==> config.mk <==
export PLATFORM = asap7
export DESIGN_NAME = ctrl_pipe_flat
export DESIGN_NICKNAME = d
export VERILOG_FILES = /design/src/rtl/ctrl_pipe_pkg.sv /design/src/rtl/ctrl_pipe_if.sv /design/src/rtl/ctrl_pipe_decode.sv /design/src/rtl/ctrl_pipe.sv /design/src/flat_wrapper.sv
export SDC_FILE = /design/constraint.sdc
export NUM_CORES = 1
export LEC_CHECK = 0
export ABC_CLOCK_PERIOD_IN_PS = 530
export BUFFER_PORTS_ARGS = -buffer_cell BUFx2_ASAP7_75t_R
export CORE_ASPECT_RATIO = 1.4
export CORE_MARGIN = 1
export CORE_UTILIZATION = 38
export CORNER = BC
export DETAILED_ROUTE_END_ITERATION = 10
export GPL_ROUTABILITY_DRIVEN = 0
export PLACE_DENSITY = 0.6
export SYNTH_ARGS = -nofsm -noshare
export SYNTH_HDL_FRONTEND = slang
export SYNTH_HIERARCHICAL = 1
export SYNTH_MINIMUM_KEEP_SIZE = 0
export SYNTH_SLANG_ARGS = --single-unit
==> constraint.sdc <==
# times in ps, capacitances in fF
create_clock -name clk -period 530 [get_ports clk]
set_clock_uncertainty 20 [all_clocks]
set_input_delay 79.5 -clock clk [delete_from_list [all_inputs] [get_ports clk]]
set_output_delay 79.5 -clock clk [all_outputs]
set_load 5 [all_outputs]
==> src/rtl/ctrl_pipe_pkg.sv <==
// ctrl_pkg: shared encodings for the RV32I control pipeline.
//   ALU op codes, branch one-hot bit indices, load_store and immsel codes,
//   the packed control word carried E->W, and the load-use hit helper.
// Optional feature macro used by the decoder: RV32M_EN.
package ctrl_pkg;

  localparam int ALU_W = 5;

  localparam logic [ALU_W-1:0] ALU_NOP   = 5'd0;
  localparam logic [ALU_W-1:0] ALU_ADD   = 5'd1;
  localparam logic [ALU_W-1:0] ALU_SUB   = 5'd2;
  localparam logic [ALU_W-1:0] ALU_SLL   = 5'd3;
  localparam logic [ALU_W-1:0] ALU_SLT   = 5'd4;
  localparam logic [ALU_W-1:0] ALU_SLTU  = 5'd5;
  localparam logic [ALU_W-1:0] ALU_XOR   = 5'd6;
  localparam logic [ALU_W-1:0] ALU_SRL   = 5'd7;
  localparam logic [ALU_W-1:0] ALU_SRA   = 5'd8;
  localparam logic [ALU_W-1:0] ALU_OR    = 5'd9;
  localparam logic [ALU_W-1:0] ALU_AND   = 5'd10;
  localparam logic [ALU_W-1:0] ALU_LUI   = 5'd11;
  localparam logic [ALU_W-1:0] ALU_AUIPC = 5'd12;
  // mul,mulh,mulhsu,mulhu,div,divu,rem,remu = ALU_MUL + funct3
  localparam logic [ALU_W-1:0] ALU_MUL   = 5'b10100;

  localparam int BR_BEQ  = 0;
  localparam int BR_BGE  = 1;
  localparam int BR_BGEU = 2;
  localparam int BR_BLT  = 3;
  localparam int BR_BLTU = 4;
  localparam int BR_BNE  = 5;
  localparam int BR_JAL  = 6;
  localparam int BR_JALR = 7;

  localparam logic [2:0] LS_LB  = 3'd0;
  localparam logic [2:0] LS_LBU = 3'd1;
  localparam logic [2:0] LS_LH  = 3'd2;
  localparam logic [2:0] LS_LHU = 3'd3;
  localparam logic [2:0] LS_LW  = 3'd4;
  localparam logic [2:0] LS_SB  = 3'd5;
  localparam logic [2:0] LS_SH  = 3'd6;
  localparam logic [2:0] LS_SW  = 3'd7;

  localparam logic [2:0] IMM_R  = 3'd0;
  localparam logic [2:0] IMM_SH = 3'd1;
  localparam logic [2:0] IMM_I  = 3'd2;
  localparam logic [2:0] IMM_S  = 3'd3;
  localparam logic [2:0] IMM_B  = 3'd4;
  localparam logic [2:0] IMM_J  = 3'd5;
  localparam logic [2:0] IMM_U  = 3'd6;

  localparam logic [6:0] OP_R     = 7'h33;
  localparam logic [6:0] OP_I     = 7'h13;
  localparam logic [6:0] OP_LD    = 7'h03;
  localparam logic [6:0] OP_ST    = 7'h23;
  localparam logic [6:0] OP_BR    = 7'h63;
  localparam logic [6:0] OP_JAL   = 7'h6F;
  localparam logic [6:0] OP_JALR  = 7'h67;
  localparam logic [6:0] OP_LUI   = 7'h37;
  localparam logic [6:0] OP_AUIPC = 7'h17;
  localparam logic [6:0] OP_FENCE = 7'h0F;

  typedef struct packed {
    logic             alusrc;
    logic             memread;
    logic             memwrite;
    logic             regwrite;
    logic             regsrc;     // 1: W result comes from memory
    logic [ALU_W-1:0] alucontrol;
    logic [2:0]       load_store;
    logic [7:0]       branch;
    logic [4:0]       rd;         // 0 whenever regwrite=0
  } ctrl_word_t;

  typedef struct packed {
    logic       valid;
    ctrl_word_t w;
  } stage_t;

  // A load sitting in stage s whose destination is read by the D instruction.
  function automatic logic load_hit(stage_t s, logic [4:0] rs1, logic [4:0] rs2,
                                    logic use1, logic use2);
    return s.valid && s.w.memread && (s.w.rd != 5'd0) &&
           ((use1 && (s.w.rd == rs1)) || (use2 && (s.w.rd == rs2)));
  endfunction

endpackage

==> src/rtl/ctrl_pipe_if.sv <==
// ctrl_pipe_if: D-stage inputs, flush controls and per-stage control outputs
// of the control pipeline.
//   master: instruction source / hazard+datapath side (drives instr, redirect, error)
//   slave : ctrl_pipe
interface ctrl_pipe_if #(parameter int ALUOP_W = 5);
  logic [31:0]        instr_d;
  logic               instr_valid_d;
  logic               redirect;
  logic               error;

  logic [2:0]         immsel_d;
  logic               illegal_d;
  logic               stall_d;

  logic               alusrc_e, memread_e, regwrite_e, valid_e;
  logic [ALUOP_W-1:0] alucontrol_e;
  logic [4:0]         rd_e;

  logic               memread_m, memwrite_m, regwrite_m, valid_m;
  logic [2:0]         load_store_m;
  logic [7:0]         branch_m;
  logic [4:0]         rd_m;

  logic               regsrc_w, regwrite_w, valid_w;
  logic [4:0]         rd_w;

  modport master (
    output instr_d, instr_valid_d, redirect, error,
    input  immsel_d, illegal_d, stall_d,
           alusrc_e, memread_e, regwrite_e, valid_e, alucontrol_e, rd_e,
           memread_m, memwrite_m, regwrite_m, valid_m, load_store_m, branch_m, rd_m,
           regsrc_w, regwrite_w, valid_w, rd_w
  );

  modport slave (
    input  instr_d, instr_valid_d, redirect, error,
    output immsel_d, illegal_d, stall_d,
           alusrc_e, memread_e, regwrite_e, valid_e, alucontrol_e, rd_e,
           memread_m, memwrite_m, regwrite_m, valid_m, load_store_m, branch_m, rd_m,
           regsrc_w, regwrite_w, valid_w, rd_w
  );
endinterface

==> src/rtl/ctrl_pipe_decode.sv <==
// ctrl_decode: combinational RV32I decoder.
//   instr   in  32  instruction word
//   word    out     control word (all-zero when illegal)
//   immsel  out 3   immediate format (0 when illegal)
//   illegal out 1   encoding not recognised
//   use_rs1/use_rs2 out 1  format actually reads rs1/rs2 (gates hazard compare)
// RV32M_EN defined: op 0x33 / funct7 0000001 decodes the M extension.
module ctrl_decode
  import ctrl_pkg::*;
(
  input  logic [31:0] instr,
  output ctrl_word_t  word,
  output logic [2:0]  immsel,
  output logic        illegal,
  output logic        use_rs1,
  output logic        use_rs2
);

  logic [6:0] op, f7;
  logic [2:0] f3;
  logic [4:0] rd;
  logic [9:0] rs_unused;

  assign op = instr[6:0];
  assign rd = instr[11:7];
  assign f3 = instr[14:12];
  assign f7 = instr[31:25];
  // register indices are compared in the top; keep them visibly consumed here
  assign rs_unused = instr[24:15];

  always_comb begin
    word    = '0;
    immsel  = IMM_R;
    illegal = 1'b0;
    use_rs1 = 1'b0;
    use_rs2 = 1'b0;
    case (op)
      OP_R: begin
        use_rs1 = 1'b1; use_rs2 = 1'b1; word.regwrite = 1'b1;
        case (f7)
          7'b0000000:
            case (f3)
              3'd0: word.alucontrol = ALU_ADD;
              3'd1: word.alucontrol = ALU_SLL;
              3'd2: word.alucontrol = ALU_SLT;
              3'd3: word.alucontrol = ALU_SLTU;
              3'd4: word.alucontrol = ALU_XOR;
              3'd5: word.alucontrol = ALU_SRL;
              3'd6: word.alucontrol = ALU_OR;
              default: word.alucontrol = ALU_AND;
            endcase
          7'b0100000:
            case (f3)
              3'd0: word.alucontrol = ALU_SUB;
              3'd5: word.alucontrol = ALU_SRA;
              default: illegal = 1'b1;
            endcase
`ifdef RV32M_EN
          7'b0000001: word.alucontrol = ALU_MUL + {2'b00, f3};
`endif
          default: illegal = 1'b1;
        endcase
      end
      OP_I: begin
        use_rs1 = 1'b1; word.regwrite = 1'b1; word.alusrc = 1'b1; immsel = IMM_I;
        case (f3)
          3'd0: word.alucontrol = ALU_ADD;
          3'd2: word.alucontrol = ALU_SLT;
          3'd3: word.alucontrol = ALU_SLTU;
          3'd4: word.alucontrol = ALU_XOR;
          3'd6: word.alucontrol = ALU_OR;
          3'd7: word.alucontrol = ALU_AND;
          3'd1: begin
            immsel = IMM_SH;
            if (f7 == 7'b0000000) word.alucontrol = ALU_SLL;
            else                  illegal = 1'b1;
          end
          default: begin
            immsel = IMM_SH;
            if      (f7 == 7'b0000000) word.alucontrol = ALU_SRL;
            else if (f7 == 7'b0100000) word.alucontrol = ALU_SRA;
            else                       illegal = 1'b1;
          end
        endcase
      end
      OP_LD: begin
        use_rs1 = 1'b1; immsel = IMM_I; word.alucontrol = ALU_ADD;
        word.memread = 1'b1; word.regwrite = 1'b1; word.regsrc = 1'b1; word.alusrc = 1'b1;
        case (f3)
          3'd0: word.load_store = LS_LB;
          3'd1: word.load_store = LS_LH;
          3'd2: word.load_store = LS_LW;
          3'd4: word.load_store = LS_LBU;
          3'd5: word.load_store = LS_LHU;
          default: illegal = 1'b1;
        endcase
      end
      OP_ST: begin
        use_rs1 = 1'b1; use_rs2 = 1'b1; immsel = IMM_S; word.alucontrol = ALU_ADD;
        word.memwrite = 1'b1; word.alusrc = 1'b1;
        case (f3)
          3'd0: word.load_store = LS_SB;
          3'd1: word.load_store = LS_SH;
          3'd2: word.load_store = LS_SW;
          default: illegal = 1'b1;
        endcase
      end
      OP_BR: begin
        use_rs1 = 1'b1; use_rs2 = 1'b1; immsel = IMM_B; word.alucontrol = ALU_SUB;
        case (f3)
          3'd0: word.branch[BR_BEQ]  = 1'b1;
          3'd1: word.branch[BR_BNE]  = 1'b1;
          3'd4: word.branch[BR_BLT]  = 1'b1;
          3'd5: word.branch[BR_BGE]  = 1'b1;
          3'd6: word.branch[BR_BLTU] = 1'b1;
          3'd7: word.branch[BR_BGEU] = 1'b1;
          default: illegal = 1'b1;
        endcase
      end
      OP_JAL: begin
        immsel = IMM_J; word.alucontrol = ALU_ADD; word.regwrite = 1'b1;
        word.branch[BR_JAL] = 1'b1;
      end
      OP_JALR: begin
        use_rs1 = 1'b1; immsel = IMM_I; word.alucontrol = ALU_ADD;
        word.regwrite = 1'b1; word.alusrc = 1'b1; word.branch[BR_JALR] = 1'b1;
        if (f3 != 3'd0) illegal = 1'b1;
      end
      OP_LUI: begin
        immsel = IMM_U; word.alucontrol = ALU_LUI; word.regwrite = 1'b1; word.alusrc = 1'b1;
      end
      OP_AUIPC: begin
        immsel = IMM_U; word.alucontrol = ALU_AUIPC; word.regwrite = 1'b1; word.alusrc = 1'b1;
      end
      // fence carries no datapath control: a valid, empty word
      OP_FENCE: if (f3 != 3'd0) illegal = 1'b1;
      default: illegal = 1'b1;
    endcase

    word.rd = word.regwrite ? rd : 5'd0;

    if (illegal) begin
      word    = '0;
      immsel  = IMM_R;
      use_rs1 = 1'b0;
      use_rs2 = 1'b0;
    end
  end

endmodule

==> src/rtl/ctrl_pipe.sv <==
// ctrl_pipe: RV32I control pipeline D -> E -> M1[..M2] -> W.
//   clk, rst_n : rising-edge clock, async active-low reset
//   bus        : ctrl_pipe_if.slave (instr_d/instr_valid_d/redirect/error in;
//                immsel_d/illegal_d/stall_d combinational; *_e, *_m (M1 tap), *_w registered)
// Params: XLEN (must be 32), MEM_LAT (1 or 2 memory stages), ALUOP_W (alucontrol width).
// Optional feature macro: RV32M_EN (M-extension decode, see ctrl_decode).
// Flush priority error > redirect > stall. W always advances.
module ctrl_pipe
  import ctrl_pkg::*;
#(
  parameter int XLEN    = 32,
  parameter int MEM_LAT = 1,
  parameter int ALUOP_W = 5
) (
  input  logic        clk,
  input  logic        rst_n,
  ctrl_pipe_if.slave  bus
);

  localparam int NST   = MEM_LAT + 2;  // E, M1..M_last, W
  localparam int W_IDX = MEM_LAT + 1;

  if (XLEN != 32 || MEM_LAT < 1 || MEM_LAT > 2 || ALUOP_W < ALU_W) begin : g_param_chk
    $error("ctrl_pipe: XLEN must be 32, MEM_LAT 1..2, ALUOP_W >= 5");
  end

  ctrl_word_t dec_word;
  logic [2:0] dec_immsel;
  logic       dec_illegal, use_rs1, use_rs2;
  logic       dec_ok, hit_e, hit_m1, stall;

  ctrl_decode u_dec (
    .instr   (bus.instr_d),
    .word    (dec_word),
    .immsel  (dec_immsel),
    .illegal (dec_illegal),
    .use_rs1 (use_rs1),
    .use_rs2 (use_rs2)
  );

  assign dec_ok        = bus.instr_valid_d & ~dec_illegal;
  assign bus.immsel_d  = dec_immsel;
  assign bus.illegal_d = bus.instr_valid_d & dec_illegal;

  // load-use: the consumer must sit in D while its load is still short of W-forwarding
  assign hit_e  = load_hit(g_stage[0].q, bus.instr_d[19:15], bus.instr_d[24:20],
                           use_rs1, use_rs2);
  assign hit_m1 = (MEM_LAT == 2) ? load_hit(g_stage[1].q, bus.instr_d[19:15],
                                            bus.instr_d[24:20], use_rs1, use_rs2)
                                 : 1'b0;
  // a flush discards D anyway, so holding it would only lose a cycle
  assign stall       = dec_ok & (hit_e | hit_m1) & ~bus.redirect & ~bus.error;
  assign bus.stall_d = stall;

  for (genvar i = 0; i < NST; i++) begin : g_stage
    stage_t q, d;
    logic   clr;

    if (i == 0) begin : g_e
      assign d.valid = dec_ok;
      assign d.w     = dec_ok ? dec_word : '0;
      assign clr     = stall | bus.redirect | bus.error;
    end else begin : g_fwd
      assign d   = g_stage[i-1].q;
      assign clr = (i == W_IDX) ? 1'b0
                 : (i == 1)     ? (bus.redirect | bus.error)
                 :                bus.error;
    end

    always_ff @(posedge clk or negedge rst_n) begin
      if (!rst_n)   q <= '0;
      else if (clr) q <= '0;
      else          q <= d;
    end
  end

  stage_t e_q, m_q, w_q;
  assign e_q = g_stage[0].q;
  assign m_q = g_stage[1].q;
  assign w_q = g_stage[W_IDX].q;

  assign bus.alusrc_e     = e_q.w.alusrc;
  assign bus.memread_e    = e_q.w.memread;
  assign bus.regwrite_e   = e_q.w.regwrite;
  assign bus.alucontrol_e = ALUOP_W'(e_q.w.alucontrol);
  assign bus.rd_e         = e_q.w.rd;
  assign bus.valid_e      = e_q.valid;

  assign bus.memread_m    = m_q.w.memread;
  assign bus.memwrite_m   = m_q.w.memwrite;
  assign bus.regwrite_m   = m_q.w.regwrite;
  assign bus.load_store_m = m_q.w.load_store;
  assign bus.branch_m     = m_q.w.branch;
  assign bus.rd_m         = m_q.w.rd;
  assign bus.valid_m      = m_q.valid;

  assign bus.regsrc_w     = w_q.w.regsrc;
  assign bus.regwrite_w   = w_q.w.regwrite;
  assign bus.rd_w         = w_q.w.rd;
  assign bus.valid_w      = w_q.valid;

  // W needs only writeback fields; the rest of the word ends here
  logic unused_w;
  assign unused_w = ^{w_q.w.alusrc, w_q.w.memread, w_q.w.memwrite, w_q.w.alucontrol,
                      w_q.w.load_store, w_q.w.branch, e_q.w.memwrite, e_q.w.regsrc,
                      e_q.w.load_store, e_q.w.branch, m_q.w.alusrc, m_q.w.regsrc,
                      m_q.w.alucontrol};

endmodule

==> src/flat_wrapper.sv <==
// flat-port wrapper written by rule: the top's interface ports become plain ports
module ctrl_pipe_flat import ctrl_pkg::*;
#(
  parameter int XLEN    = 32,
  parameter int MEM_LAT = 1,
  parameter int ALUOP_W = 5
)
  (clk, rst_n, bus_instr_d, bus_instr_valid_d, bus_redirect, bus_error, bus_immsel_d, bus_illegal_d, bus_stall_d, bus_alusrc_e, bus_memread_e, bus_regwrite_e, bus_valid_e, bus_alucontrol_e, bus_rd_e, bus_memread_m, bus_memwrite_m, bus_regwrite_m, bus_valid_m, bus_load_store_m, bus_branch_m, bus_rd_m, bus_regsrc_w, bus_regwrite_w, bus_valid_w, bus_rd_w);
  ctrl_pipe_if #(.ALUOP_W(ALUOP_W)) bus_i ();
  input  logic clk;
  input  logic rst_n;
  input wire logic [$bits(bus_i.instr_d)-1:0] bus_instr_d;
  input wire logic [$bits(bus_i.instr_valid_d)-1:0] bus_instr_valid_d;
  input wire logic [$bits(bus_i.redirect)-1:0] bus_redirect;
  input wire logic [$bits(bus_i.error)-1:0] bus_error;
  output wire logic [$bits(bus_i.immsel_d)-1:0] bus_immsel_d;
  output wire logic [$bits(bus_i.illegal_d)-1:0] bus_illegal_d;
  output wire logic [$bits(bus_i.stall_d)-1:0] bus_stall_d;
  output wire logic [$bits(bus_i.alusrc_e)-1:0] bus_alusrc_e;
  output wire logic [$bits(bus_i.memread_e)-1:0] bus_memread_e;
  output wire logic [$bits(bus_i.regwrite_e)-1:0] bus_regwrite_e;
  output wire logic [$bits(bus_i.valid_e)-1:0] bus_valid_e;
  output wire logic [$bits(bus_i.alucontrol_e)-1:0] bus_alucontrol_e;
  output wire logic [$bits(bus_i.rd_e)-1:0] bus_rd_e;
  output wire logic [$bits(bus_i.memread_m)-1:0] bus_memread_m;
  output wire logic [$bits(bus_i.memwrite_m)-1:0] bus_memwrite_m;
  output wire logic [$bits(bus_i.regwrite_m)-1:0] bus_regwrite_m;
  output wire logic [$bits(bus_i.valid_m)-1:0] bus_valid_m;
  output wire logic [$bits(bus_i.load_store_m)-1:0] bus_load_store_m;
  output wire logic [$bits(bus_i.branch_m)-1:0] bus_branch_m;
  output wire logic [$bits(bus_i.rd_m)-1:0] bus_rd_m;
  output wire logic [$bits(bus_i.regsrc_w)-1:0] bus_regsrc_w;
  output wire logic [$bits(bus_i.regwrite_w)-1:0] bus_regwrite_w;
  output wire logic [$bits(bus_i.valid_w)-1:0] bus_valid_w;
  output wire logic [$bits(bus_i.rd_w)-1:0] bus_rd_w;
  assign bus_i.instr_d = bus_instr_d;
  assign bus_i.instr_valid_d = bus_instr_valid_d;
  assign bus_i.redirect = bus_redirect;
  assign bus_i.error = bus_error;
  assign bus_immsel_d = bus_i.immsel_d;
  assign bus_illegal_d = bus_i.illegal_d;
  assign bus_stall_d = bus_i.stall_d;
  assign bus_alusrc_e = bus_i.alusrc_e;
  assign bus_memread_e = bus_i.memread_e;
  assign bus_regwrite_e = bus_i.regwrite_e;
  assign bus_valid_e = bus_i.valid_e;
  assign bus_alucontrol_e = bus_i.alucontrol_e;
  assign bus_rd_e = bus_i.rd_e;
  assign bus_memread_m = bus_i.memread_m;
  assign bus_memwrite_m = bus_i.memwrite_m;
  assign bus_regwrite_m = bus_i.regwrite_m;
  assign bus_valid_m = bus_i.valid_m;
  assign bus_load_store_m = bus_i.load_store_m;
  assign bus_branch_m = bus_i.branch_m;
  assign bus_rd_m = bus_i.rd_m;
  assign bus_regsrc_w = bus_i.regsrc_w;
  assign bus_regwrite_w = bus_i.regwrite_w;
  assign bus_valid_w = bus_i.valid_w;
  assign bus_rd_w = bus_i.rd_w;
  ctrl_pipe #(.XLEN(XLEN), .MEM_LAT(MEM_LAT), .ALUOP_W(ALUOP_W)) u_core (.clk(clk), .rst_n(rst_n), .bus(bus_i));
endmodule
# ---- Word level (Yosys, flattened, before mapping)
# Cells that the tools add are included.
dict set report word_totals {
  word_cells 124
  regBits 56
  input_bits 37
  out_inout_bits 47
}
dict set report op_classes {
  n_bitwise 11
  muxes 47
  eq_ne 20
  n_reduce_logical 24
}
# operator n
set ops {}
lappend ops {{$pmux W4 S7} 2}
lappend ops {{$mux W27} 2}
lappend ops {{$mux W26} 2}
lappend ops {{$pmux W5 S6} 1}
lappend ops {{$eq A7 B6 Y1 const B} 4}
lappend ops {{$mux W1} 24}
lappend ops {{$reduce_or A6 Y1} 4}
lappend ops {{$eq A7 B7 Y1 const B} 3}
lappend ops {{$pmux W3 S6} 1}
lappend ops {{$pmux W4 S2} 2}
lappend ops {{$eq A7 B5 Y1 const B} 2}
lappend ops {{$eq A3 B3 Y1 const B} 4}
lappend ops {{$pmux W3 S4} 1}
lappend ops {{$eq A5 B5 Y1} 2}
lappend ops {{$pmux W3 S3} 1}
lappend ops {{$reduce_or A3 Y1} 3}
lappend ops {{$mux W4} 2}
lappend ops {{$reduce_or A2 Y1} 4}
lappend ops {{$eq A7 B2 Y1 const B} 1}
lappend ops {{$eq A7 B4 Y1 const B} 1}
lappend ops {{$logic_not A7 Y1} 1}
lappend ops {{$pmux W1 S7} 1}
lappend ops {{$reduce_or A7 Y1} 1}
lappend ops {{$eq A3 B2 Y1 const B} 2}
lappend ops {{other kinds (17)} 31}

# ---- Depth between registers and ports, before layout
# Gate-level depths: netlist of the first run.
dict set report logic_depth {
  word_depth 15
  depth_mapped 12
  depth_no_buf 9
}

# ---- Modules after synthesis
# Netlist of the first run, hierarchy kept.
# mod seq_area_each_um2 cells_per_inst instances area_per_inst_um2
set modules_own_cells {}
lappend modules_own_cells {ctrl_pipe 21.228 206 1 33.680}
lappend modules_own_cells {ctrl_decode 0.000 122 1 12.670}

# ---- Worst setup path after synthesis of the first run
# OpenSTA, ideal clock, no wires.
dict set report synth_timing {
  path_type {input to output}
  start {input port bus_instr_d[4]}
  end {output port bus_stall_d}
  path_slack_ps 129.0
  arrival_time_ps 301.5
  t_required_ps 430.5
  path_buffers 3
  stages 11
  cell_sequence {BUFx3 INVx2 AND3x1 AO221x1 AO221x1 BUFx3 OA211x2 AND2x2 AOI22x1 BUFx6f NOR3x1}
}
dict set report synth_between {
  elab_chain_len 10
  word_cells_on_any_way 28
  cone_classes {eq/ne (10); mux (5); bitwise (5); reduce/logical (8)}
}
# element line
set synth_lines {}
lappend synth_lines {{start, declared} flat_wrapper.sv:12} ;# input wire logic [$bits(bus_i.instr_d)-1:0] bus_instr_d;
lappend synth_lines {{$eq A7 B7 Y1, or another cell as far along} ctrl_pipe_decode.sv:37} ;# case (op)
lappend synth_lines {{$reduce_or A3 Y1 (no source line), or another cell as far along} --}
lappend synth_lines {{$pmux W1 S7 / $mux W1 (equally long branches)} ctrl_pipe_decode.sv:37}
lappend synth_lines {{$mux W1 *} ctrl_pipe_decode.sv:142} ;# if (illegal) begin
lappend synth_lines {{named net u_core.use_rs1} ctrl_pipe.sv:29} ;# logic dec_illegal, use_rs1, use_rs2;
lappend synth_lines {{$logic_and A1 B1 Y1 *} ctrl_pipe_pkg.sv:83} ;# ((use1 && (s.w.rd == rs1)) || (use2 && (s.w.rd == rs2)));
lappend synth_lines {{$logic_or A1 B1 Y1 *} ctrl_pipe_pkg.sv:83}
lappend synth_lines {{$logic_and A1 B1 Y1 *} ctrl_pipe_pkg.sv:82} ;# return s.valid && s.w.memread && (s.w.rd != 5'd0) &&
lappend synth_lines {{$and A1 B1 Y1 * (3 in a row)} ctrl_pipe.sv:52} ;# assign stall = dec_ok & (hit_e | hit_m1) & ~bus.redirect & ~bus.error;
lappend synth_lines {{end, declared} flat_wrapper.sv:18} ;# output wire logic [$bits(bus_i.stall_d)-1:0] bus_stall_d;
# The timed path passes the listed nets; every way through them passes the cells marked *.

# ---- Worst setup path in the final report of the first run
dict set report layout_timing {
  start {input port bus_instr_d[5]}
  end {output port bus_stall_d}
}
# Same word-level chain as after synthesis.

==> impl_metrics.env, run 1 <==
export IMPL_status="complete, no violations"
export IMPL_num_antenna_cells=0
export IMPL_ff2ff_path_depth=3
export IMPL_clk_latency_ps=43
export IMPL_syn_avg_cell_area_um2=0.141
export IMPL_critPathArrivalTime_ps=330
export IMPL_vias_per_cell=5.89
export IMPL_synth_seq_area_share=0.458
export IMPL_grt_max_degree=57
export IMPL_fin_setup_tns_ps=0
export IMPL_clockBufferDepth=2
export IMPL_nNetsFinal=467
export IMPL_rows=48
export IMPL_drive_gt1_frac=0.421
export IMPL_critPathMaxFanout=23
export IMPL_numCtsBuffers=5
export IMPL_cts_repair_resized=0
export IMPL_dieArea_um2=171
export IMPL_ys_top_cells_by_area="DFFASRHQNx1, OA211x2, BUFx2"
export IMPL_die_w_um=11.3
export IMPL_worstPathRequired_ps=431
export IMPL_remaining_drc_errors=0
export IMPL_post_dp_hpwl_um=719
export IMPL_ant_nets=0
export IMPL_worstReg2RegEnd="u_core/bus.alucontrol_e[0]$_DFF_PN0_"
export IMPL_grt_pass1_wl_um=1430
export IMPL_rsz0062_at_grt="false"
export IMPL_start_kind="input pin"
export IMPL_cts_tree="done"
export IMPL_power_uw=193
export IMPL_drv_slew=0
export IMPL_post_synth_top_area_fraction=0.458
export IMPL_finalInstanceArea_um2=54.6
export IMPL_dp_worst_setup_slack_ps=104
export IMPL_synth_cell_type_count=38
export IMPL_crit_path_start="bus_instr_d[5]"
export IMPL_cellPowerDensity_nw_per_um2=3530
export IMPL_grt_usage=0.0654
export IMPL_clk_pin_slew_ps=20
export IMPL_worstSetupEndpointType="primary output"
export IMPL_postCtsHoldBufs=0
export IMPL_r2r_slack_ps=307
export IMPL_placed_cell_area_um2=54.0
export IMPL_max_cap_violations=0
export IMPL_initial_core_util=0.385
export IMPL_h_tree_depth=2
export IMPL_dr_pass1_iters=3
export IMPL_wire_per_inst_um=1.71
export IMPL_hold_viol=0
export IMPL_vias=3096
export IMPL_ctsRootBufferMaster="BUFx4"
export IMPL_post_route_period_util=0.810
export IMPL_port_buffers=83
export IMPL_clock_sinks=56
export IMPL_whs_path_depth=1
export IMPL_syn_inst=328
export IMPL_setup_violations=0
export IMPL_synth_ff_latch_count=56
export IMPL_critical_path_class="input pin to primary output"
export IMPL_grt_pass1_vias=2910
export IMPL_hold_ws_ps=11.1
export IMPL_ioPinCount=84
export IMPL_synth_top_area_cell="DFFASRHQNx1"
export IMPL_drt_wl_total_um=897
export IMPL_yosysWarnings=34
export IMPL_slew_headroom=0.417
export IMPL_layout_commonest_cell="BUFx2"
export IMPL_worstMarginPinSlew_ps=187
export IMPL_r2r_start="u_core/bus.rd_e[4]$_DFF_PN0_"
export IMPL_syn_area_um2=46.4
export IMPL_final_cell_mix="BUFx2, DFFASRHQNx1, TIEHIx1"
export IMPL_grt_overflow=0
export IMPL_hold_path_class="register to register"
export IMPL_fp_dieH_um=15.1
export IMPL_cts_setup_buffers=0
export IMPL_endpoint="bus_stall_d"
export IMPL_leakage_uw=0.0258
export IMPL_synthToLayoutAreaGrowth_pct=17.9
export IMPL_vdd_drop_max_mv=1.11
export IMPL_layout_setup_ws_ps=101
export IMPL_fin_crit_ps=429
export IMPL_drt_iter0_drc=107
export IMPL_core_area_um2=120
export IMPL_fmax_mhz=2330
[per-layer routing]
metal / routed length, µm / track usage
M7: 0 / 0
M5: 23 / 0.0183
M4: 94 / 0.0208
M2: 324 / 0.147
M3: 456 / 0.133
M6: 0 / 0
[cells in the mapped netlist, drive strengths merged]
master and n:
NOR3 2, AND4 16, INV 52, AOI22 2
AO32 4, AO21 7, DFFASRHQN 56, XOR2 12
AOI211 1, OR4 2, AND3 19, NAND3 1
OR2 5, MAJ 1, AO222 1, TIELO 1
AND2 22, OA21 6, AOI21 1, AO221 3
XNOR2 2, TIEHI 1, AND5 6, OR3 4
AO211 1, OAI21 3, BUF 45, NAND2 3
NOR2 19, OA211 30
[critical path, cell delays in order]
cell and delay (ps):
BUFx2 24, NOR2x1 22, AND4x1 36, NAND3x1 11
AND5x2 41, OA211x2 40, AND2x2 16, AOI22x1 13
NOR3x1 14, BUFx2 27
[state kept, by name, summed over array words and instances (netlist names), 3 cells and up]
signal	count
u_core/bus.rd_w	5
u_core/e_q	13
u_core/bus.rd_m	5
u_core/bus.load_store_m	3
u_core/bus.alucontrol_e	5
u_core/bus.rd_e	5
u_core/bus.branch_m	8
[per-stage QoR]
stage | std cells | util
3_3_place_gp | 519 | 0.449
4_1_cts | 526 | 0.454
6_report | 526 | 0.454
5_1_grt | 526 | 0.454
2_1_floorplan | 383 | -
3_5_place_dp | 519 | 0.449
[report_power, final]
| part | switching, µW | leakage [µW] | internal [µW] |
|---|---|---|---|
| clock network | 46.9 | 0.000478 | 24.9 |
| logic | 22.8 | 0.0197 | 13.5 |
| registers | 0.0340 | 0.00555 | 84.9 |
[logic make-up after synthesis]
| logic type | share of synthesized area |
|---|---|
| compound gates | 0.150 |
| flops | 0.458 |
| simple gates | 0.207 |
| fa+ha+maj | 0.00283 |
| xor+xnor | 0.0484 |
| other cells | 0.00189 |
| buf+inv | 0.132 |
[cell type report]
| cell class | instances | area, µm² |
|---|---|---|
| inverter | 52 | 2.32 |
| tap | 96 | 2.80 |
| clock inverter | 2 | 0.146 |
| clock buffer | 5 | 0.510 |
| tie | 57 | 2.49 |
| timing repair buffer | 85 | 6.23 |
| sequential | 56 | 21.2 |
| fill | 636 | 65.7 |
| multi-input combinational | 173 | 18.9 |
[worst min-delay path by stage]
stage	start	to	slack, ps
global placement	u_core/g_stage[1].q[21]$_DFF_PN0_	u_core/bus.regsrc_w$_DFF_PN0_	11
finish	u_core/g_stage[1].q[21]$_DFF_PN0_	u_core/bus.regsrc_w$_DFF_PN0_	11
global route	u_core/g_stage[1].q[21]$_DFF_PN0_	u_core/bus.regsrc_w$_DFF_PN0_	12
floorplan	u_core/g_stage[1].q[21]$_DFF_PN0_	u_core/bus.regsrc_w$_DFF_PN0_	11
CTS	u_core/g_stage[1].q[21]$_DFF_PN0_	u_core/bus.regsrc_w$_DFF_PN0_	11
detailed placement	u_core/g_stage[1].q[21]$_DFF_PN0_	u_core/bus.regsrc_w$_DFF_PN0_	11
Note: power is estimated with default switching activity, not from simulation.
==> run 2: changes to the inputs <==
Settings changed: ABC_AREA from default to 1, ABC_CLOCK_PERIOD_IN_PS 530 to 420, PLACE_DENSITY 0.6 to 0.59.
Clock period 530 ps to 420 ps, I/O delays scaled along.
==> impl_metrics.env, run 2 <==
export IMPL_pwr_share_clk=0.394
export IMPL_grt_pass1_vias=3342
export IMPL_worstPathRequired_ps=337
export IMPL_drt_wl_total_um=922
export IMPL_synth_top_area_cell="DFFASRHQNx1"
export IMPL_critPathArrivalTime_ps=297
export IMPL_max_cap_violations=0
export IMPL_remaining_drc_errors=0
export IMPL_wire_per_inst_um=1.48
export IMPL_nNetsFinal=555
export IMPL_synth_ff_type="DFFASRHQNx1"
export IMPL_vdd_drop_max_mv=2.10
export IMPL_drv_slew=0
export IMPL_synth_ff_latch_count=56
export IMPL_h_tree_depth=2
export IMPL_regArea_um2=21.2
export IMPL_grt_pass1_wl_um=1540
export IMPL_synth_adder_area_share=0
export IMPL_die_w_um=12.4
export IMPL_syn_inst=413
export IMPL_combPwrFrac=0.203
export IMPL_syn_avg_cell_area_um2=0.139
export IMPL_fp_dieH_um=16.5
export IMPL_post_synth_top_area_fraction=0.370
export IMPL_critPathBufInv=5
export IMPL_final_cell_mix="INVx1, BUFx2, DFFASRHQNx1, TIEHIx1, NOR2x1"
export IMPL_grt_max_degree=57
export IMPL_synth_xor_area_frac=0.0289
export IMPL_rows=53
export IMPL_p_switching_uw=97.6
export IMPL_worstMarginPinSlew_ps=195
export IMPL_async_reset_ff_frac=1.00
export IMPL_path_cells="BUFx2 -> INVx3 -> NAND2x2 -> NOR2x2 -> AND2x2 -> INVx1 -> AND2x2 -> AND3x1 -> NOR2x2 -> INVx1 -> NOR2x2 -> NAND3x1 -> AOI21x1 -> AND2x2 -> BUFx2"
export IMPL_ys_top_cells_by_area="DFFASRHQNx1, NOR3x2, INVx1"
export IMPL_vias=3149
export IMPL_vias_per_cell=5.04
export IMPL_critical_path_class="input pin to primary output"
export IMPL_cts_repair_resized=0
export IMPL_clock_sinks=56
export IMPL_syn_area_um2=57.4
export IMPL_power_uw=266
export IMPL_fin_crit_ps=380
export IMPL_dpl_cell_count=617
export IMPL_synth_comb_area_leader="simple AND/OR/NAND/NOR gates"
export IMPL_synth_top_cells_by_count="INVx1, DFFASRHQNx1, BUFx2, NOR2x1, AND3x1"
export IMPL_num_antenna_cells=0
export IMPL_clk_pin_slew_ps=21
export IMPL_layout_commonest_cell="INVx1"
export IMPL_hold_path_class="register to register"
export IMPL_critPathMaxFanout=11
export IMPL_multi_input_area_um2=26.6
export IMPL_synthToLayoutAreaGrowth_pct=14.5
export IMPL_rsz0062_at_grt="false"
export IMPL_postCtsHoldBufs=0
export IMPL_layout_setup_ws_ps=40.3
export IMPL_drt_iter0_drc=24
export IMPL_dr_pass1_iters=3
export IMPL_hold_viol=0
export IMPL_setup_violations=0
export IMPL_post_dp_hpwl_um=792
export IMPL_synth_seq_area_share=0.370
export IMPL_fmax_mhz=2630
export IMPL_post_route_period_util=0.904
export IMPL_synth_compound_area_share=0.0541
export IMPL_start_kind="input pin"
export IMPL_yosysWarnings=34
export IMPL_drive_gt1_frac=0.331
export IMPL_initial_core_util=0.389
export IMPL_port_buffers=83
export IMPL_numCtsBuffers=5
export IMPL_clk_latency_ps=44
export IMPL_cts_tree="done"
export IMPL_synth_cell_type_count=36
export IMPL_yosysMostFrequentCell="INVx1"
export IMPL_p_sw_frac=0.367
export IMPL_grt_usage=0.0571
export IMPL_final_cells=625
export IMPL_largest_reg_flops=13
export IMPL_critical_path_top_delay_family="simple AND/OR/NAND/NOR gates"
export IMPL_grt_overflow=0
export IMPL_clockBufferDepth=2
export IMPL_dp_worst_setup_slack_ps=29.2
export IMPL_cpPeakStageDelay_ps=27
export IMPL_cts_setup_buffers=0
export IMPL_worstSetupEndpointType="primary output"
export IMPL_yosys_area_share_simple=0.380
export IMPL_ctsRootBufferMaster="BUFx4"
export IMPL_crit_slowest_cell="AND2x2"
export IMPL_slew_headroom=0.390
export IMPL_core_area_um2=148
export IMPL_pwr_share_seq=0.403
export IMPL_ant_nets=0
export IMPL_leakage_uw=0.0289
export IMPL_cellPowerDensity_nw_per_um2=4040
export IMPL_ioPinCount=84
export IMPL_fin_util=0.445
export IMPL_fin_setup_tns_ps=0
export IMPL_dieArea_um2=205
export IMPL_status="complete, no violations"
export IMPL_nFillCells=782
export IMPL_internal_power_uw=168
==> run 2: logic make-up (layout without fill, tap and decap cells) <==
family	after synthesis	after routing
AND/OR/NAND/NOR	161	161
XOR/XNOR	10	10
buffers and inverters	156	207
other	2	57
AO/OA/AOI/OAI	28	28
flip-flops	56	56
==> run 2: worst paths after layout <==
check / startpoint / to / slack [ps] / depth (start not counted)
max reg2reg: u_core/bus.rd_e[2]$_DFF_PN0_ / u_core/e_q[23]$_DFF_PN0_ / 165 / 6
min reg2reg: u_core/g_stage[1].q[21]$_DFF_PN0_ / u_core/bus.regsrc_w$_DFF_PN0_ / 12 / 1
min in group asynchronous: rst_n / u_core/bus.rd_e[3]$_DFF_PN0_ / 23 / 1
min: u_core/g_stage[1].q[21]$_DFF_PN0_ / u_core/bus.regsrc_w$_DFF_PN0_ / 12 / 1
max: bus_instr_d[3] / bus_stall_d / 40 / 15
max in group asynchronous: rst_n / u_core/bus.branch_m[6]$_DFF_PN0_ / 311 / 1
==> run 2: area by class of cell <==
class	instances	area share
clock buffer	7	0.0115
clock inverter	1	0.00133
inverter	113	0.0781
multi-input combinational	199	0.404
sequential	56	0.323
tap	106	0.0470
tie	57	0.0379
timing repair buffer	86	0.0969
==> run 2: routing by layer <==
| layer | part of all wire | track usage | wire (µm) | vias to the layer above |
|---|---|---|---|---|
| M7 | 0 | 0 | 0 | - |
| M6 | 0 | 0 | 0 | 0 |
| M5 | 0.054 | 0.0249 | 50 | 0 |
| M4 | 0.063 | 0.0146 | 58 | 47 |
| M3 | 0.56 | 0.130 | 515 | 120 |
| M2 | 0.32 | 0.106 | 298 | 1661 |
| M1 | - | - | - | 1321 |
==> run 2: power groups by stage <==
stage,clock (µW),sequential (µW),combinational [µW]
4_1_cts,107,107,54.2
6_report,105,107,54.0
3_5_place_dp,0,111,54.2
5_1_grt,111,107,57.1
2_1_floorplan,0,111,41.8
3_3_place_gp,0,111,53.9
==> run 2: metrics by stage <==
| step | instance area (µm²) | hold WS [ps] |
|---|---|---|
| after floorplan | 59.8 | 10.8 |
| after global placement | 64.9 | 11.0 |
| after detailed placement | 64.9 | 11.6 |
| after CTS | 65.7 | 11.7 |
| after global routing | 65.7 | 13.6 |
| final | 65.7 | 11.7 |
==> run 3: changes to the inputs <==
Settings changed: BUFFER_PORTS_ARGS -buffer_cell BUFx2_ASAP7_75t_R to -buffer_cell BUFx4_ASAP7_75t_R, CELL_PAD_IN_SITES_DETAIL_PLACEMENT from default to 0, CELL_PAD_IN_SITES_GLOBAL_PLACEMENT from default to 1, PLACE_DENSITY 0.59 to 0.71.
==> impl_metrics.env, run 3 (same netlist as run 2, synthesis figures left out) <==
export IMPL_cts_setup_buffers=0
export IMPL_rows=53
export IMPL_combPwrFrac=0.213
export IMPL_rsz0062_at_grt="false"
export IMPL_multi_input_area_um2=26.6
export IMPL_ioPinCount=84
export IMPL_grt_pass1_wl_um=1560
export IMPL_ant_nets=0
export IMPL_fin_util=0.463
export IMPL_drive_gt1_frac=0.333
export IMPL_nFillCells=780
export IMPL_nNetsFinal=556
export IMPL_port_buffers=83
export IMPL_hold_viol=0
export IMPL_vias=3143
export IMPL_layout_commonest_cell="INVx1"
export IMPL_fin_crit_ps=384
export IMPL_p_switching_uw=100
export IMPL_grt_usage=0.0583
export IMPL_postCtsHoldBufs=0
export IMPL_max_cap_violations=0
export IMPL_drt_wl_total_um=903
export IMPL_pwr_share_seq=0.387
export IMPL_synthToLayoutAreaGrowth_pct=19.0
export IMPL_ctsRootBufferMaster="BUFx4"
export IMPL_clockBufferDepth=2
export IMPL_remaining_drc_errors=0
export IMPL_cpMostUsedCell="NOR2x2"
export IMPL_drv_slew=0
export IMPL_final_cell_mix="INVx1, BUFx4, DFFASRHQNx1, TIEHIx1, NOR2x1"
export IMPL_grt_overflow=0
export IMPL_clock_sinks=56
export IMPL_hold_path_class="input pin to async pin"
export IMPL_vias_per_cell=5.02
export IMPL_numCtsBuffers=5
export IMPL_leakage_uw=0.0323
export IMPL_worstPathRequired_ps=337
export IMPL_setup_violations=0
export IMPL_cellPowerDensity_nw_per_um2=4050
export IMPL_critical_path_class="input pin to primary output"
export IMPL_fin_setup_tns_ps=0
export IMPL_grt_pass1_vias=3328
export IMPL_fp_dieH_um=16.5
export IMPL_initial_core_util=0.389
export IMPL_critPathMaxFanout=11
export IMPL_dr_pass1_iters=3
export IMPL_internal_power_uw=177
export IMPL_wire_per_inst_um=1.44
export IMPL_clk_latency_ps=44
export IMPL_post_route_period_util=0.915
export IMPL_cts_repair_resized=0
export IMPL_pwr_share_clk=0.400
export IMPL_status="complete, no violations"
export IMPL_h_tree_depth=2
export IMPL_dieArea_um2=205
export IMPL_vdd_drop_max_mv=2.37
export IMPL_clk_pin_slew_ps=22
export IMPL_fmax_mhz=2600
export IMPL_worstMarginPinSlew_ps=157
export IMPL_grt_max_degree=57
export IMPL_cpPeakStageDelay_ps=24
export IMPL_p_sw_frac=0.361
export IMPL_largest_reg_flops=13
export IMPL_regArea_um2=21.2
export IMPL_start_kind="input pin"
export IMPL_drt_iter0_drc=50
export IMPL_post_dp_hpwl_um=800
export IMPL_path_cells="BUFx4 -> INVx3 -> NAND2x2 -> NOR2x2 -> NAND2x1 -> AOI21x1 -> NOR2x2 -> NAND3x2 -> NOR2x2 -> INVx1 -> NOR2x2 -> NAND3x1 -> AOI21x1 -> AND2x2 -> BUFx4"
export IMPL_critPathArrivalTime_ps=301
export IMPL_hold_ws_ps=5.36
export IMPL_num_antenna_cells=0
export IMPL_core_area_um2=148
export IMPL_cts_tree="done"
export IMPL_die_w_um=12.4
export IMPL_crit_slowest_cell="NAND3x2"
export IMPL_slew_headroom=0.508
export IMPL_worstSetupEndpointType="primary output"
[run 3: cell count changes in the layout (fill, tap and decap cells not counted)]
cell and change:
BUFx2 -84, INVx3 +1, BUFx12 +1, BUFx8 -1, BUFx4 +83, BUFx6f +1
[run 3: cell type report]
class	instances	share of cell area
clock inverter	2	0.00235
tie	57	0.0365
sequential	56	0.311
multi-input combinational	199	0.389
inverter	113	0.0751
timing repair buffer	87	0.131
clock buffer	6	0.0109
tap	106	0.0452
[run 3: through the flow]
stage	cell area, µm²	worst slack [ps]	std cells	power (µW)
final	68.4	35.8	626	277
after global routing	68.4	24.9	626	287
after CTS	68.4	36.3	626	279
after detailed placement	67.5	30.2	618	170
after global placement	67.5	35.5	618	170
after floorplan	59.8	49.3	468	153
[run 3: power by group through the flow]
stage | Clock [µW] | Combinational (µW) | Sequential (µW)
3_3_place_gp | 0 | 58.8 | 111
2_1_floorplan | 0 | 41.8 | 111
4_1_cts | 113 | 59.1 | 107
5_1_grt | 117 | 62.1 | 107
3_5_place_dp | 0 | 59.0 | 111
6_report | 111 | 58.8 | 107
[run 3: final timing paths]
kind	from	end	slack, ps	cells past startpoint
worst max register to register	u_core/bus.rd_e[2]$_DFF_PN0_	u_core/bus.alusrc_e$_DFF_PN0_	173	6
worst max-delay path	bus_instr_d[3]	bus_stall_d	36	15
worst min register to register	u_core/g_stage[1].q[21]$_DFF_PN0_	u_core/bus.regsrc_w$_DFF_PN0_	11	1
min in group clk	u_core/g_stage[1].q[21]$_DFF_PN0_	u_core/bus.regsrc_w$_DFF_PN0_	11	1
worst min-delay path	rst_n	u_core/bus.rd_e[2]$_DFF_PN0_	5	1
max in group asynchronous	rst_n	u_core/bus.load_store_m[1]$_DFF_PN0_	337	1
[run 3: layer usage]
metal / global-route usage / routed length, µm / share of wire
M7: 0 / 0 / 0
M6: 0 / 0 / 0
M5: 0.0233 / 45 / 0.050
M4: 0.0136 / 61 / 0.068
M3: 0.131 / 507 / 0.56
M2: 0.114 / 288 / 0.32
[run 3: critical path, delay by kind of cell]
| family | cells | cell delay (ps) |
|---|---|---|
| AND/OR/NAND/NOR | 9 | 143 |
| AO/OA/AOI/OAI | 2 | 30 |
| buffers and inverters | 4 | 59 |
